This run uses the IHP SG13G2 PDK with a modified .lib file. The gates' delay, capacitance and power values were changed, so the results differ from those of the original IHP SG13G2. The other PDK files (.lef, .gds, wire RC) are unchanged.

<file path="config.mk">
export PLATFORM = ihp-sg13g2
export DESIGN_NAME = crb_fifo_xfer
export DESIGN_NICKNAME = d
export VERILOG_FILES = /design/src/rtl/crb_fifo_xfer.sv
export SDC_FILE = /design/constraint.sdc
export NUM_CORES = 1
export LEC_CHECK = 0
export BUFFER_PORTS_ARGS = -buffer_cell sg13g2_buf_2
export CAP_MARGIN = 20
export CORE_MARGIN = 35
export CORE_UTILIZATION = 55
export DETAILED_ROUTE_END_ITERATION = 10
export LIB_FILES = /design/modified/sg13g2_stdcell_typ_1p20V_25C.lib
export PLACE_DENSITY = 0.94
export SETUP_SLACK_MARGIN = 0.1
export SYNTH_ARGS = -nofsm -noshare
export SYNTH_HDL_FRONTEND = slang
export SYNTH_SLANG_ARGS = --single-unit
</file>
<file path="constraint.sdc">
create_clock -name clock -period 2.2 [get_ports clock]
set_input_delay 0.44 -clock clock [delete_from_list [all_inputs] [get_ports clock]]
set_output_delay 0.44 -clock clock [all_outputs]
set_load 0.02 [all_outputs]
</file>
<file path="src/rtl/crb_fifo_xfer.sv">
// CRB-side transfer engine: copies command bytes FIFO->CRB, responses CRB->FIFO.
// Optional header-size check is compiled in with CRB_XFER_HDRCHK_EN.
module crb_fifo_xfer #(
  parameter int ADDR_W   = 12,
  parameter int BUF_SIZE = 4096,
  parameter int RSP_LEAD = 2
) (
  input  logic              clock,
  input  logic              reset,
  input  logic              f_abort,
  input  logic              c_cmdSend,
  input  logic [31:0]       c_cmdSize,
  output logic [ADDR_W-1:0] c_cmdInAddr,
  input  logic [7:0]        cmdByteOut,
  output logic              c_cmdDone,
  output logic              e_cmdReady,
  input  logic              e_execDone,
  input  logic [31:0]       e_rspSize,
  output logic [31:0]       c_rspSize,
  output logic              c_rspSend,
  output logic [ADDR_W-1:0] c_rspInAddr,
  output logic [7:0]        rspByteIn,
  output logic              c_rspDone,
  output logic [ADDR_W-1:0] m_addr,
  output logic [7:0]        m_wrByte,
  output logic              m_wren_n,
  input  logic [7:0]        m_rdByte,
  output logic              x_busy,
  output logic              x_trunc,
  output logic              x_hdrErr
);

  localparam int CW = ADDR_W + 1;
  localparam logic [CW-1:0] BUF_LEN = CW'(BUF_SIZE);
  localparam logic [7:0] LEAD_LAST = 8'(RSP_LEAD - 2);

  typedef enum logic [3:0] {
    S_IDLE,
    S_CMD_RD,
    S_CMD_DRAIN,
    S_CMD_DONE,
    S_EXEC_WAIT,
    S_RSP_LEAD,
    S_RSP_RD,
    S_RSP_DRAIN,
    S_RSP_DONE
  } state_e;

  state_e state_q, state_d;

  logic [CW-1:0]     len_q, len_d;
  logic [CW-1:0]     idx_q, idx_d;
  logic [7:0]        lead_q, lead_d;
  logic [ADDR_W-1:0] c_cmdInAddr_q, c_cmdInAddr_d;
  logic              c_cmdDone_q, c_cmdDone_d;
  logic [31:0]       c_rspSize_q, c_rspSize_d;
  logic              c_rspSend_q, c_rspSend_d;
  logic [ADDR_W-1:0] c_rspInAddr_q, c_rspInAddr_d;
  logic              c_rspDone_q, c_rspDone_d;
  logic [ADDR_W-1:0] m_addr_q, m_addr_d;
  logic              m_wren_n_q, m_wren_n_d;
  logic              x_trunc_q, x_trunc_d;

  logic [CW-1:0] idx_inc;
  logic          idx_last;
  logic [CW-1:0] cmd_len;
  logic [CW-1:0] rsp_len;

  function automatic logic [CW-1:0] clamp_len(
    input logic [31:0] sz
  );
    logic [CW-1:0] r;
    if (sz > 32'(BUF_SIZE)) r = BUF_LEN;
    else r = sz[CW-1:0];
    return r;
  endfunction

  assign idx_inc  = idx_q + CW'(1);
  assign idx_last = (idx_q == len_q - CW'(1));
  assign cmd_len  = clamp_len(c_cmdSize);
  assign rsp_len  = clamp_len(e_rspSize);

  always_comb begin
    state_d       = state_q;
    len_d         = len_q;
    idx_d         = idx_q;
    lead_d        = lead_q;
    c_cmdInAddr_d = c_cmdInAddr_q;
    c_rspSize_d   = c_rspSize_q;
    c_rspSend_d   = 1'b1;
    c_rspInAddr_d = c_rspInAddr_q;
    m_addr_d      = m_addr_q;
    m_wren_n_d    = 1'b1;
    x_trunc_d     = x_trunc_q;
    if (f_abort) begin
      state_d = S_IDLE;
    end else begin
      unique case (state_q)
        S_IDLE: begin
          if (c_cmdSend) begin
            len_d         = cmd_len;
            idx_d         = '0;
            c_cmdInAddr_d = '0;
            if (c_cmdSize > 32'(BUF_SIZE)) x_trunc_d = 1'b1;
            if (cmd_len == '0) state_d = S_CMD_DONE;
            else state_d = S_CMD_RD;
          end
        end
        S_CMD_RD: begin
          // write lags the FIFO read address by one cycle
          m_wren_n_d = 1'b0;
          m_addr_d   = c_cmdInAddr_q;
          if (idx_last) begin
            state_d = S_CMD_DRAIN;
          end else begin
            idx_d         = idx_inc;
            c_cmdInAddr_d = idx_inc[ADDR_W-1:0];
          end
        end
        S_CMD_DRAIN: state_d = S_CMD_DONE;
        S_CMD_DONE:  state_d = S_EXEC_WAIT;
        S_EXEC_WAIT: begin
          if (e_execDone) begin
            c_rspSize_d = e_rspSize;
            len_d       = rsp_len;
            lead_d      = '0;
            state_d     = S_RSP_LEAD;
            if (e_rspSize > 32'(BUF_SIZE)) x_trunc_d = 1'b1;
          end
        end
        S_RSP_LEAD: begin
          if (lead_q == LEAD_LAST) begin
            m_addr_d = '0;
            idx_d    = '0;
            if (len_q == '0) state_d = S_RSP_DRAIN;
            else state_d = S_RSP_RD;
          end else begin
            lead_d = lead_q + 8'd1;
          end
        end
        S_RSP_RD: begin
          c_rspSend_d   = 1'b0;
          c_rspInAddr_d = m_addr_q;
          if (idx_last) begin
            state_d = S_RSP_DRAIN;
          end else begin
            idx_d    = idx_inc;
            m_addr_d = idx_inc[ADDR_W-1:0];
          end
        end
        S_RSP_DRAIN: state_d = S_RSP_DONE;
        S_RSP_DONE:  state_d = S_IDLE;
        default:     state_d = S_IDLE;
      endcase
    end
    c_cmdDone_d = (state_d == S_CMD_DONE);
    c_rspDone_d = (state_d == S_RSP_DONE);
  end

  always_ff @(posedge clock) begin
    if (reset) begin
      state_q       <= S_IDLE;
      len_q         <= '0;
      idx_q         <= '0;
      lead_q        <= '0;
      c_cmdInAddr_q <= '0;
      c_cmdDone_q   <= 1'b0;
      c_rspSize_q   <= '0;
      c_rspSend_q   <= 1'b1;
      c_rspInAddr_q <= '0;
      c_rspDone_q   <= 1'b0;
      m_addr_q      <= '0;
      m_wren_n_q    <= 1'b1;
      x_trunc_q     <= 1'b0;
    end else begin
      state_q       <= state_d;
      len_q         <= len_d;
      idx_q         <= idx_d;
      lead_q        <= lead_d;
      c_cmdInAddr_q <= c_cmdInAddr_d;
      c_cmdDone_q   <= c_cmdDone_d;
      c_rspSize_q   <= c_rspSize_d;
      c_rspSend_q   <= c_rspSend_d;
      c_rspInAddr_q <= c_rspInAddr_d;
      c_rspDone_q   <= c_rspDone_d;
      m_addr_q      <= m_addr_d;
      m_wren_n_q    <= m_wren_n_d;
      x_trunc_q     <= x_trunc_d;
    end
  end

  // read data arrives with one-cycle latency, so it passes straight through
  assign m_wrByte  = m_wren_n_q ? 8'h00 : cmdByteOut;
  assign rspByteIn = c_rspSend_q ? 8'h00 : m_rdByte;

  assign c_cmdInAddr = c_cmdInAddr_q;
  assign c_cmdDone   = c_cmdDone_q;
  assign e_cmdReady  = c_cmdDone_q;
  assign c_rspSize   = c_rspSize_q;
  assign c_rspSend   = c_rspSend_q;
  assign c_rspInAddr = c_rspInAddr_q;
  assign c_rspDone   = c_rspDone_q;
  assign m_addr      = m_addr_q;
  assign m_wren_n    = m_wren_n_q;
  assign x_trunc     = x_trunc_q;
  assign x_busy      = !(state_q == S_IDLE ||
                         state_q == S_EXEC_WAIT);

`ifdef CRB_XFER_HDRCHK_EN
  logic [31:0] hdr_q, hdr_d;
  logic [31:0] size_q, size_d;
  logic        x_hdrErr_q, x_hdrErr_d;
  logic        cmd_hdr_byte;
  logic        rsp_hdr_byte;

  assign cmd_hdr_byte = !m_wren_n_q &&
                        m_addr_q >= ADDR_W'(2) &&
                        m_addr_q <= ADDR_W'(5);
  assign rsp_hdr_byte = !c_rspSend_q &&
                        c_rspInAddr_q >= ADDR_W'(2) &&
                        c_rspInAddr_q <= ADDR_W'(5);

  // bytes 2..5 shift in big-endian; hdr_d covers a header ending in drain
  always_comb begin
    hdr_d      = hdr_q;
    size_d     = size_q;
    x_hdrErr_d = x_hdrErr_q;
    if (cmd_hdr_byte) hdr_d = {hdr_q[23:0], cmdByteOut};
    else if (rsp_hdr_byte) hdr_d = {hdr_q[23:0], m_rdByte};
    if (state_q == S_IDLE && c_cmdSend) size_d = c_cmdSize;
    if (!f_abort && len_q >= CW'(6)) begin
      if (state_q == S_CMD_DRAIN && hdr_d != size_q)
        x_hdrErr_d = 1'b1;
      if (state_q == S_RSP_DRAIN && hdr_d != c_rspSize_q)
        x_hdrErr_d = 1'b1;
    end
  end

  always_ff @(posedge clock) begin
    if (reset) begin
      hdr_q      <= '0;
      size_q     <= '0;
      x_hdrErr_q <= 1'b0;
    end else begin
      hdr_q      <= hdr_d;
      size_q     <= size_d;
      x_hdrErr_q <= x_hdrErr_d;
    end
  end

  assign x_hdrErr = x_hdrErr_q;
`else
  assign x_hdrErr = 1'b0;
`endif

endmodule

</file>
<file path="ihp-sg13g2_excerpts/config.mk">
# Excerpt of ihp-sg13g2/config.mk
# A value set with ?= is a default, which the design's own settings replace.
export DONT_USE_CELLS += \
sg13g2_lgcp_1 \
sg13g2_sighold \
sg13g2_slgcp_1 \
sg13g2_dfrbp_2
export MIN_ROUTING_LAYER    ?= Metal2
export MAX_ROUTING_LAYER    ?= Metal5
</file>
<file path="ihp-sg13g2_excerpts/tech.lef">
# Excerpt of ihp-sg13g2/lef/sg13g2_tech.lef
LAYER Metal1
  TYPE ROUTING ;
  DIRECTION HORIZONTAL ;
  PITCH 0.42 ;
  WIDTH 0.16 ;
END Metal1
LAYER Metal2
  TYPE ROUTING ;
  DIRECTION VERTICAL ;
  PITCH 0.48 ;
  WIDTH 0.20 ;
END Metal2
LAYER Metal3
  TYPE ROUTING ;
  DIRECTION HORIZONTAL ;
  PITCH 0.42 ;
  WIDTH 0.20 ;
END Metal3
LAYER Metal4
  TYPE ROUTING ;
  DIRECTION VERTICAL ;
  PITCH 0.48 ;
  WIDTH 0.20 ;
END Metal4
LAYER Metal5
  TYPE ROUTING ;
  DIRECTION HORIZONTAL ;
  PITCH 0.42 ;
  WIDTH 0.20 ;
END Metal5
# Excerpt of ihp-sg13g2/lef/sg13g2_stdcell.lef
SITE CoreSite
  CLASS CORE ;
  SIZE 0.48 BY 3.78 ;
END CoreSite
</file>
<file path="ihp-sg13g2_excerpts/setRC.tcl">
# Excerpt of ihp-sg13g2/setRC.tcl
# kohm/um and pF/um, for estimates until the routed wires are extracted.
set_layer_rc -layer Metal2 -resistance 2.53519E-03 -capacitance 1.69121E-04
set_layer_rc -layer Metal3 -resistance 1.54329E-03 -capacitance 1.82832E-04
set_layer_rc -layer Metal4 -resistance 6.31424E-04 -capacitance 1.66454E-04
set_layer_rc -layer Metal5 -resistance 6.84051E-04 -capacitance 8.57431E-05
set_wire_rc -signal -resistance 2.07259E-03 -capacitance 1.73072E-04
set_wire_rc -clock -resistance 2.48603E-03 -capacitance 1.44812E-04
</file>
<file path="ihp-sg13g2_excerpts/modified/cells.lib">
/* modified .lib (not the original values) */
/* Excerpt of the modified library that the flow read. Cells: for some kinds of gate, the type with
   the most total area after synthesis. It also covers part of the worst setup path after synthesis.
   Delay tables are given for some arcs of that path, cut to the rows and columns near its slews and
   loads. Of an arc's conditions, only those that set its delay on the path are kept. The other
   tables are samples, cut to their first index points. Everything else is left out. */
/* /design/modified/sg13g2_stdcell_typ_1p20V_25C.lib (modified) */
library (sg13g2_stdcell_typ_1p20V_25C) {
  delay_model : table_lookup;
  capacitive_load_unit (1,pf);
  leakage_power_unit : "1pW";
  time_unit : "1ns";
  voltage_unit : "1V";
  input_threshold_pct_fall : 50;
  input_threshold_pct_rise : 50;
  nom_voltage : 1.2;
  output_threshold_pct_fall : 50;
  output_threshold_pct_rise : 50;
  slew_lower_threshold_pct_fall : 20;
  slew_lower_threshold_pct_rise : 20;
  slew_upper_threshold_pct_fall : 80;
  slew_upper_threshold_pct_rise : 80;
  power_lut_template (POWER_7x7ds1) {
    variable_1 : input_transition_time;
    variable_2 : total_output_net_capacitance;
  }
  lu_table_template (TIMING_DELAY_7x7ds1) {
    variable_1 : input_net_transition;
    variable_2 : total_output_net_capacitance;
  }
  power_lut_template (passive_POWER_7x1ds1) {
    variable_1 : input_transition_time;
  }
  cell (sg13g2_a21oi_1) {
    area : 9.072;
    cell_leakage_power : 159.123;
    pin (Y) {
      direction : "output";
      function : "!((A1*A2)+B1)";
      internal_power () {
        related_pin : "B1";
        rise_power (POWER_7x7ds1) {
          index_1 ("0.0186, 0.0966");
          index_2 ("0.001, 0.0234");
          values ( \
            "0.00169768, 0.0020364", \
            "0.00165268, 0.00184801" \
          );
        }
      }
    }
    pin (A1) {
      direction : "input";
      capacitance : 0.00286322;
      rise_capacitance : 0.00283662;
      fall_capacitance : 0.00288982;
    }
    pin (A2) {
      direction : "input";
      capacitance : 0.00289702;
      rise_capacitance : 0.00294103;
      fall_capacitance : 0.002853;
    }
    pin (B1) {
      direction : "input";
      capacitance : 0.00273438;
      rise_capacitance : 0.00280136;
      fall_capacitance : 0.0026674;
    }
  }
  cell (sg13g2_a221oi_1) {
    area : 14.5152;
    pin (Y) {
      direction : "output";
      function : "!((A1*A2)+(B1*B2)+C1)";
      timing () {
        related_pin : "C1";
        timing_sense : negative_unate;
        timing_type : combinational;
        when : "(!A1 * !A2 * B1 * !B2)";
        cell_rise (TIMING_DELAY_7x7ds1) {
          index_1 ("0.0186, 0.0966, 0.174");
          index_2 ("0.001, 0.0234");
          values ( \
            "0.0748275, 0.280299", \
            "0.109757, 0.320021", \
            "0.134429, 0.359464" \
          );
        }
      }
    }
    pin (A1) {
      direction : "input";
      capacitance : 0.00281822;
      rise_capacitance : 0.00279419;
      fall_capacitance : 0.00284226;
    }
    pin (A2) {
      direction : "input";
      capacitance : 0.00285235;
      rise_capacitance : 0.00289822;
      fall_capacitance : 0.00280648;
    }
    pin (B1) {
      direction : "input";
      capacitance : 0.0027783;
      rise_capacitance : 0.0027704;
      fall_capacitance : 0.00278621;
    }
    pin (B2) {
      direction : "input";
      capacitance : 0.00286956;
      rise_capacitance : 0.00293099;
      fall_capacitance : 0.00280814;
    }
    pin (C1) {
      direction : "input";
      capacitance : 0.0027131;
      rise_capacitance : 0.0027867;
      fall_capacitance : 0.00263951;
    }
  }
  cell (sg13g2_and2_1) {
    area : 9.072;
    cell_leakage_power : 126.601;
    pin (X) {
      direction : "output";
      function : "(A*B)";
      timing () {
        related_pin : "A";
        timing_sense : positive_unate;
        timing_type : combinational;
        cell_rise (TIMING_DELAY_7x7ds1) {
          index_1 ("0.0186, 0.0966, 0.174");
          index_2 ("0.001, 0.0234, 0.039");
          values ( \
            "0.0444193, 0.0905049, 0.119786", \
            "0.0659864, 0.112724, 0.141954", \
            "0.0801394, 0.127431, 0.156812" \
          );
        }
      }
    }
    pin (A) {
      direction : "input";
      capacitance : 0.00211032;
      rise_capacitance : 0.00211183;
      fall_capacitance : 0.00210881;
    }
    pin (B) {
      direction : "input";
      capacitance : 0.00210498;
      rise_capacitance : 0.00214928;
      fall_capacitance : 0.00206067;
    }
  }
  cell (sg13g2_buf_1) {
    area : 7.2576;
    cell_leakage_power : 79.4282;
    pin (X) {
      direction : "output";
      function : "A";
    }
    pin (A) {
      direction : "input";
      capacitance : 0.00194652;
      rise_capacitance : 0.00197175;
      fall_capacitance : 0.00192128;
    }
  }
  cell (sg13g2_buf_8) {
    area : 23.5872;
    pin (X) {
      direction : "output";
      function : "A";
      timing () {
        related_pin : "A";
        timing_sense : positive_unate;
        timing_type : combinational;
        cell_rise (TIMING_DELAY_7x7ds1) {
          index_1 ("0.0186, 0.0966, 0.174");
          index_2 ("0.001, 0.1872, 0.312");
          values ( \
            "0.0575465, 0.132572, 0.177755", \
            "0.0964889, 0.172726, 0.217755", \
            "0.121824, 0.200084, 0.245016" \
          );
        }
      }
    }
    pin (A) {
      direction : "input";
      capacitance : 0.00736657;
      rise_capacitance : 0.00748961;
      fall_capacitance : 0.00724354;
    }
  }
  cell (sg13g2_dfrbpq_1) {
    area : 48.9888;
    cell_leakage_power : 377.782;
    pin (Q) {
      direction : "output";
      function : "IQ";
      timing () {
        related_pin : "CLK";
        timing_sense : non_unate;
        timing_type : rising_edge;
        cell_fall (TIMING_DELAY_7x7ds1) {
          index_1 ("0.0186, 0.0966");
          index_2 ("0.001, 0.0234");
          values ( \
            "0.132685, 0.179841", \
            "0.165029, 0.212294" \
          );
        }
      }
    }
    pin (CLK) {
      direction : "input";
      capacitance : 0.00279738;
      rise_capacitance : 0.00299904;
      fall_capacitance : 0.0025621;
      internal_power () {
        rise_power (passive_POWER_7x1ds1) {
          index_1 ("0.0186, 0.0966, 0.174");
          values ( \
            "0.00817463, 0.00788877, 0.00790831" \
          );
        }
      }
    }
    pin (D) {
      direction : "input";
      capacitance : 0.00143382;
      rise_capacitance : 0.00142363;
      fall_capacitance : 0.00144402;
    }
    pin (RESET_B) {
      direction : "input";
      capacitance : 0.00513753;
      rise_capacitance : 0.00514756;
      fall_capacitance : 0.00512916;
    }
    ff (IQ,IQN) {
      clear : "RESET_B'";
      clocked_on : "CLK";
      next_state : "D";
    }
  }
  cell (sg13g2_inv_1) {
    area : 5.4432;
    cell_leakage_power : 50.4026;
    pin (Y) {
      direction : "output";
      function : "!(A)";
      timing () {
        related_pin : "A";
        timing_sense : negative_unate;
        timing_type : combinational;
        cell_rise (TIMING_DELAY_7x7ds1) {
          index_1 ("0.0186, 0.0966, 0.174");
          index_2 ("0.001, 0.0234");
          values ( \
            "0.0228268, 0.0942356", \
            "0.0442151, 0.141391", \
            "0.0548998, 0.178743" \
          );
        }
      }
    }
    pin (A) {
      direction : "input";
      capacitance : 0.00306817;
      rise_capacitance : 0.00312354;
      fall_capacitance : 0.00301281;
    }
  }
  cell (sg13g2_mux2_1) {
    area : 18.144;
    cell_leakage_power : 278.363;
    pin (X) {
      direction : "output";
      function : "(!S*A0)+(S*A1)";
      timing () {
        related_pin : "S";
        timing_sense : negative_unate;
        timing_type : combinational;
        when : "(A0 * !A1)";
        cell_fall (TIMING_DELAY_7x7ds1) {
          index_1 ("0.0966, 0.174, 0.3294");
          index_2 ("0.001, 0.0234, 0.039");
          values ( \
            "0.22187, 0.307016, 0.353777", \
            "0.249313, 0.334307, 0.381261", \
            "0.288679, 0.373794, 0.420619" \
          );
        }
      }
    }
    pin (A0) {
      direction : "input";
      capacitance : 0.00286397;
      rise_capacitance : 0.0029077;
      fall_capacitance : 0.00282022;
    }
    pin (A1) {
      direction : "input";
      capacitance : 0.00297115;
      rise_capacitance : 0.00301471;
      fall_capacitance : 0.00292759;
    }
    pin (S) {
      direction : "input";
      capacitance : 0.00520182;
      rise_capacitance : 0.00524949;
      fall_capacitance : 0.00515415;
    }
  }
  cell (sg13g2_nand2_1) {
    area : 7.2576;
    cell_leakage_power : 116.994;
    pin (Y) {
      direction : "output";
      function : "!(A*B)";
      internal_power () {
        related_pin : "B";
        rise_power (POWER_7x7ds1) {
          index_1 ("0.0186, 0.0966, 0.174");
          index_2 ("0.001, 0.0234");
          values ( \
            "0.00118925, 0.0012792", \
            "0.00109625, 0.00119621", \
            "0.00116717, 0.00115861" \
          );
        }
      }
    }
    pin (A) {
      direction : "input";
      capacitance : 0.00256848;
      rise_capacitance : 0.0026056;
      fall_capacitance : 0.00253136;
    }
    pin (B) {
      direction : "input";
      capacitance : 0.00265053;
      rise_capacitance : 0.00275547;
      fall_capacitance : 0.00254558;
    }
  }
  cell (sg13g2_nand4_1) {
    area : 10.8864;
    pin (Y) {
      direction : "output";
      function : "!(A*B*C*D)";
      timing () {
        related_pin : "D";
        timing_sense : negative_unate;
        timing_type : combinational;
        cell_fall (TIMING_DELAY_7x7ds1) {
          index_1 ("0.0966, 0.174");
          index_2 ("0.001, 0.0234");
          values ( \
            "0.132729, 0.353782", \
            "0.15433, 0.382392" \
          );
        }
      }
    }
    pin (A) {
      direction : "input";
      capacitance : 0.00255522;
      rise_capacitance : 0.0025832;
      fall_capacitance : 0.00252723;
    }
    pin (B) {
      direction : "input";
      capacitance : 0.0026792;
      rise_capacitance : 0.00276521;
      fall_capacitance : 0.00259318;
    }
    pin (C) {
      direction : "input";
      capacitance : 0.00269587;
      rise_capacitance : 0.00279319;
      fall_capacitance : 0.00259855;
    }
    pin (D) {
      direction : "input";
      capacitance : 0.00266941;
      rise_capacitance : 0.00277793;
      fall_capacitance : 0.0025609;
    }
  }
  cell (sg13g2_nor2_1) {
    area : 7.2576;
    cell_leakage_power : 74.6312;
    pin (Y) {
      direction : "output";
      function : "!(A+B)";
    }
    pin (A) {
      direction : "input";
      capacitance : 0.00249336;
      rise_capacitance : 0.00246999;
      fall_capacitance : 0.00251673;
    }
    pin (B) {
      direction : "input";
      capacitance : 0.00239363;
      rise_capacitance : 0.00245407;
      fall_capacitance : 0.00233318;
    }
  }
  cell (sg13g2_nor4_2) {
    area : 21.7728;
    pin (Y) {
      direction : "output";
      function : "!(A+B+C+D)";
      timing () {
        related_pin : "C";
        timing_sense : negative_unate;
        timing_type : combinational;
        cell_rise (TIMING_DELAY_7x7ds1) {
          index_1 ("0.0186, 0.0966");
          index_2 ("0.001, 0.0468");
          values ( \
            "0.0933194, 0.373836", \
            "0.117468, 0.400482" \
          );
        }
      }
    }
    pin (A) {
      direction : "input";
      capacitance : 0.00472228;
      rise_capacitance : 0.00466773;
      fall_capacitance : 0.00477683;
    }
    pin (B) {
      direction : "input";
      capacitance : 0.00468807;
      rise_capacitance : 0.00467384;
      fall_capacitance : 0.00470229;
    }
    pin (C) {
      direction : "input";
      capacitance : 0.00465109;
      rise_capacitance : 0.00467412;
      fall_capacitance : 0.00462806;
    }
    pin (D) {
      direction : "input";
      capacitance : 0.00453786;
      rise_capacitance : 0.00468932;
      fall_capacitance : 0.00438639;
    }
  }
  cell (sg13g2_o21ai_1) {
    area : 9.072;
    cell_leakage_power : 169.698;
    pin (Y) {
      direction : "output";
      function : "!((A1+A2)*B1)";
      timing () {
        related_pin : "A2";
        timing_sense : negative_unate;
        timing_type : combinational;
        cell_rise (TIMING_DELAY_7x7ds1) {
          index_1 ("0.0966, 0.174, 0.3294");
          index_2 ("0.001, 0.0234");
          values ( \
            "0.0624072, 0.178914", \
            "0.0770648, 0.203624", \
            "0.0982115, 0.249559" \
          );
        }
      }
    }
    pin (A1) {
      direction : "input";
      capacitance : 0.00296696;
      rise_capacitance : 0.00304848;
      fall_capacitance : 0.00288545;
    }
    pin (A2) {
      direction : "input";
      capacitance : 0.00293973;
      rise_capacitance : 0.00310424;
      fall_capacitance : 0.00277522;
    }
    pin (B1) {
      direction : "input";
      capacitance : 0.00282447;
      rise_capacitance : 0.00290367;
      fall_capacitance : 0.00274528;
    }
  }
  cell (sg13g2_or4_1) {
    area : 14.5152;
    cell_leakage_power : 104.252;
    pin (X) {
      direction : "output";
      function : "(A+B+C+D)";
      timing () {
        related_pin : "B";
        timing_sense : positive_unate;
        timing_type : combinational;
        cell_fall (TIMING_DELAY_7x7ds1) {
          index_1 ("0.0186, 0.0966, 0.174");
          index_2 ("0.001, 0.0234, 0.039");
          values ( \
            "0.141433, 0.209241, 0.241406", \
            "0.162124, 0.230054, 0.26236", \
            "0.177572, 0.245978, 0.278468" \
          );
        }
      }
    }
    pin (A) {
      direction : "input";
      capacitance : 0.00253609;
      rise_capacitance : 0.002549;
      fall_capacitance : 0.00252319;
    }
    pin (B) {
      direction : "input";
      capacitance : 0.00244721;
      rise_capacitance : 0.00248161;
      fall_capacitance : 0.00241282;
    }
    pin (C) {
      direction : "input";
      capacitance : 0.0024151;
      rise_capacitance : 0.00246506;
      fall_capacitance : 0.00236515;
    }
    pin (D) {
      direction : "input";
      capacitance : 0.00233464;
      rise_capacitance : 0.00243684;
      fall_capacitance : 0.00223245;
    }
  }
  cell (sg13g2_tiehi) {
    area : 7.2576;
    cell_leakage_power : 89.4218;
    pin (L_HI) {
      direction : "output";
      function : "1";
    }
  }
  cell (sg13g2_xnor2_1) {
    area : 14.5152;
    cell_leakage_power : 153.866;
    pin (Y) {
      direction : "output";
      function : "!(A^B)";
      timing () {
        related_pin : "A";
        timing_sense : non_unate;
        timing_type : combinational;
        cell_rise (TIMING_DELAY_7x7ds1) {
          index_1 ("0.0186, 0.0966, 0.174");
          index_2 ("0.001, 0.0234, 0.039");
          values ( \
            "0.0478686, 0.164045, 0.243185", \
            "0.0721053, 0.192353, 0.271814", \
            "0.0871615, 0.216803, 0.29695" \
          );
        }
      }
    }
    pin (A) {
      direction : "input";
      capacitance : 0.00646506;
      rise_capacitance : 0.00650323;
      fall_capacitance : 0.00642689;
    }
    pin (B) {
      direction : "input";
      capacitance : 0.00585156;
      rise_capacitance : 0.00587605;
      fall_capacitance : 0.00582706;
    }
  }
}
</file>
Results with the modified .lib:
=== The excerpt's cells in the synthesized netlist ===
{| class="wikitable"
|+ Cells by type
! library cell !! count !! area of all instances (um^2)
|-
| dfrbpq_1 || 110 || 5388.8
|-
| nand2_1 || 142 || 1030.6
|-
| a21oi_1 || 71 || 644.1
|-
| a221oi_1 || 27 || 391.9
|-
| buf_1 || 45 || 326.6
|-
| xnor2_1 || 22 || 319.3
|-
| o21ai_1 || 32 || 290.3
|-
| nor2_1 || 38 || 275.8
|-
| inv_1 || 28 || 152.4
|-
| or4_1 || 8 || 116.1
|-
| buf_8 || 4 || 94.3
|-
| mux2_1 || 4 || 72.6
|-
| nand4_1 || 6 || 65.3
|-
| nor4_2 || 3 || 65.3
|-
| and2_1 || 7 || 63.5
|-
| tiehi || 1 || 7.3
|-
| other types (22) || 183 || 2160.8
|-
| total || 731 || 11465.0
|}

=== Slew, load and delay along the worst setup path after synthesis ===
OpenSTA, ideal clock, no wires.

* Path type: reg2reg
* Launch clock arrival: 0.0000 ns

{| class="wikitable"
|+ Arcs
! library cell !! pins !! edge in and out !! input transition (ns) !! fanout !! output load (pF) !! arc delay (ns)
|-
| dfrbpq_1 || CLK->Q || rise->fall || 0.0000 || 1 || 0.0072 || 0.1381
|-
| buf_8 || A->X || fall->fall || 0.0279 || 5 || 0.0190 || 0.0760
|-
| or4_1 || B->X || fall->fall || 0.0237 || 1 || 0.0030 || 0.1490
|-
| buf_4 || A->X || fall->fall || 0.0330 || 8 || 0.0215 || 0.0861
|-
| nor4_2 || C->Y || fall->rise || 0.0327 || 2 || 0.0082 || 0.1417
|-
| mux2_1 || S->X || rise->fall || 0.1342 || 1 || 0.0026 || 0.2414
|-
| a221oi_1 || C1->Y || fall->rise || 0.0455 || 2 || 0.0049 || 0.1229
|-
| nand4_1 || D->Y || rise->fall || 0.1610 || 4 || 0.0109 || 0.2514
|-
| o21ai_1 || A2->Y || fall->rise || 0.1951 || 1 || 0.0075 || 0.1176
|-
| buf_8 || A->X || rise->rise || 0.0949 || 6 || 0.0374 || 0.1105
|-
| buf_16 || A->X || rise->rise || 0.0362 || 10 || 0.0234 || 0.0710
|-
| nor2b_2 || B_N->Y || rise->rise || 0.0213 || 1 || 0.0047 || 0.0927
|-
| nor3_2 || B->Y || rise->fall || 0.0495 || 1 || 0.0014 || 0.0380
|}

* Data arrival time: 1.6365 ns
* Data required time: 2.0892 ns
* Path slack: 0.4527 ns

Results with the modified .lib:
==> flow_summary_export.csv <==
group,metric,value,unit
outcome,run_status,"complete, but fails checks",
outcome,failing_checks,"fanout limit",
sta,drv_slew,0,
setup_path,cp_data_arrival_time,2.14,ns
floorplanning,die_width,214,µm
route,post_route_metal2_wirelength,16.0,mm
yosys,synth_simple_gate_area_share,0.269,
sta,final_critical_path_setup_slack,0.241,ns
floorplanning,well_tap_count,0,
cells_and_area,register_area,5390,µm²
yosys,seq_area_frac_synth,0.470,
cells_and_area,finish.net_count,1113,
floorplanning,floorplan.die.height,214,µm
route,totalWireLength,29.5,mm
global_route,first_global_vias,5852,
sta,report.final.setup_viol,0,
global_route,largest_net_degree_at_the_start_of_global_routing,17,
setup_path,crit_buf_inv,3,
power_and_ir_drop,leakage,598,nW
power_and_ir_drop,power.density,246,nW/µm²
yosys,synth.top_cell.area_share,0.470,
cells_and_area,layout.cells.most_common,"sg13g2_buf_2",
setup_path,crit_top_cell,"sg13g2_buf_1",
placed_design,place_worst_setup_slack,0.195,ns
setup_path,path_class,"register to register",
sta,fanout_violations,1,
global_route,antenna_found_initial,0,
route,drt_iter0_markers,592,
route,metal3WireLength,11.6,mm
yosys,synth_warnings,1,
setup_path,cpMaxStageDelayCell,"sg13g2_mux2_1",
setup_path,worst_path_largest_cell_delay,0.22,ns
setup_path,timing.critical_path.fanout_max,7,
yosys,syn-mean-instance-area,15.7,µm²
route,drc_errors,0,
sta,fmax,511,MHz
sta,worst_pin_slew,0.396,ns
yosys,netlist-cell-type-count,38,
cells_and_area,diodes_inserted,0,
floorplanning,io-pin-count,177,
cells_and_area,postLayoutCoreUtil,0.710,
clock_tree,cts.sink_count,110,
floorplanning,placeableCoreArea,20100,µm²
placed_design,gpl.final_weighted_congestion,0.598,
sta,worst_clock_skew,0.00991,ns
placed_design,placedInstanceArea,13500,µm²
clock_tree,htree_num_levels,4,
global_route,gr-usage-all-layers,0.0838,
clock_tree,clkSlewWorstSetupHoldPaths,0.03,ns
global_route,overflow,0,
global_route,wire_length_of_the_first_global_routing_pass,43.2,mm
yosys,ys_top_cells_by_area,"sg13g2_dfrbpq_1 (47%), sg13g2_nand2_1 (9.0%), sg13g2_a21oi_1 (5.6%), sg13g2_a221oi_1 (3.4%), sg13g2_buf_1 (2.8%)",
yosys,synth.area.mux_share,0.00633,
yosys,ys_seq_elements,110,
route,wire_per_inst,28.7,µm
setup_path,required,2.38,ns
yosys,post_synth_inst_count,731,
route,detail_route.vias_per_cell,6.00,
floorplanning,fp.dieArea,46000,µm²
sta,final.setup.tns,0,ns
route,detailedRoute.firstPassIterationCount,5,
route,ant_nets,0,
placed_design,place_hpwl,23.7,mm
route,vias,6171,
sta,hold_violations,0,
sta,rsz0062_at_grt,"no",
yosys,mappedNetlistArea,11500,µm²
floorplanning,floorplan.initialDensity,0.569,
placed_design,placement.io_buffers,175,
clock_tree,clkLatencyLatePin,0.29,ns
yosys,share_of_the_synthesized_netlist_area_taken_by_xor_and_xnor_gates,0.0405,
cells_and_area,final_layout_size_suffix_gt1_frac,0.220,
floorplanning,std_cell_rows,37,
setup_path,kind_of_cell_adding_the_most_delay_to_the_critical_path,"simple AND/OR/NAND/NOR gates",
clock_tree,clock_root_buffer,"sg13g2_buf_8",
clock_tree,number_of_buffers_on_the_longest_clock_path,2,
sta,hold_slack,0.281,ns
route,dr_wl_metal4,1.86,mm
yosys,synth_compound_gate_area_share,0.133,
sta,final_min_period_over_clock_period,0.890,
cells_and_area,fin_area,14300,µm²
clock_tree,holdBufCountCts,0,
clock_tree,cts_tree,"done",
yosys,largest_family_of_logic_cells_by_synthesized_area,"simple AND/OR/NAND/NOR gates",
sta,fin_crit,1.96,ns
worst_hold_path,worst_hold_path_type,"register to register",
power_and_ir_drop,ir_worst_vdd,6200,µV
cells_and_area,area_growth_syn_to_layout,24.7,%
run,cap_violations,0,
sta,slew-limit-headroom,0.842,
setup_path,timing.critical_path.to_type,"register",
setup_path,cp_cell_sequence,"or4_1, buf_1, nor2_1, mux2_1, a21oi_1, nand4_1, buf_2, o21ai_1, buf_1, nor2b_2, nor3_2",
cells_and_area,num-fill-cells,866,
yosys,netlist.top_cell.by_area,"sg13g2_dfrbpq_1",
clock_tree,inserted_clock_buffers,17,
cells_and_area,multi_input_comb_area,5140,µm²
setup_path,timing.critical_path.from_type,"register",
cells_and_area,most-common-layout-cells,"sg13g2_buf_2 (177), sg13g2_nand2_1 (142), sg13g2_dfrbpq_1 (110), sg13g2_tiehi (110), sg13g2_a21oi_1 (71)",
-- path summary, 6_finish.rpt --
check,depth (start not counted),slack [ns],startpoint,to
worst max register to register,11,0.24,len_q[1],m_addr[5]
worst min-delay path,2,0.28,m_addr[4],m_addr[4]
worst max-delay path,11,0.24,len_q[1],m_addr[5]
worst min register to register,2,0.28,m_addr[4],m_addr[4]
-- through the flow --
stage	std cells	power (W)
floorplan	840	0.00221
global placement	1008	0.00229
detailed placement	1008	0.00230
CTS	1027	0.00352
global route	1028	0.00362
finish	1028	0.00351
-- kinds of logic (layout without fill, tap and decap cells) --
logic type | Yosys count | in the layout
and+or+nand+nor | 341 | 341
buffers and inverters | 97 | 285
AOI/OAI and AO/OA | 145 | 145
xor gates and xnor gates | 32 | 32
DFF | 110 | 110
muxes | 4 | 4
other | 2 | 111
-- cell type report --
class                           instances  share of cell area
Tie cell                              111              0.0564
Clock inverter                          2            0.000762
Sequential cell                       110               0.377
Multi-Input combinational cell        522               0.360
Clock buffer                           17              0.0524
Timing Repair Buffer                  238               0.143
Inverter                               28              0.0107
-- flip-flops by register name, summed over array words and instances (netlist names) --
| signal | count |
|---|---|
| c_cmdInAddr | 12 |
| c_rspInAddr | 12 |
| c_cmdDone | 1 |
| state_q | 4 |
| x_trunc | 1 |
| c_rspSize | 32 |
| lead_q | 8 |
| m_wren_n | 1 |
| len_q | 13 |
| c_rspSend | 1 |
| idx_q | 13 |
| m_addr | 12 |
-- routing by layer --
| metal | track usage | part of all wire | vias to the layer above |
|---|---|---|---|
| Metal2 | 0.230 | 0.54 | 2817 |
| Metal1 | - | - | 3051 |
| Metal4 | 0.00285 | 0.063 | 0 |
| Metal3 | 0.115 | 0.39 | 303 |
| Metal5 | 0 | 0 | - |
-- cells in the mapped netlist (all sizes together) --
library cell / number
nor4: 25
a22oi: 4
mux2: 4
buf: 69
tielo: 1
a221oi: 27
tiehi: 1
nand2: 143
dfrbpq: 110
and3: 4
or2: 6
nand4: 6
xnor2: 22
nor3: 28
nor2b: 34
inv: 28
a21o: 5
nor2: 38
or3: 3
a21oi: 77
nand3b: 3
o21ai: 32
or4: 8
and4: 3
nand2b: 10
xor2: 10
nand3: 23
and2: 7
-- what timing repair did --
item                       4_1_cts  5_1_grt
gates resized for setup          0        1
setup buffers                    0        1
setup endpoints to repair        0       10
-- worst min-delay path: cells and delay by family, from the launching register on --
family / cells / cell delay [ns]
DFF: 1 / 0.16
and+or+nand+nor: 2 / 0.09
-- where the power goes --
part / switching [W] / total, W / internal [W]
sequential: 0.0000171 / 0.00204 / 0.00202
clock: 0.000549 / 0.00123 / 0.000675
combinational: 0.000167 / 0.000248 / 0.0000815
(Power assumes the default switching activity.)
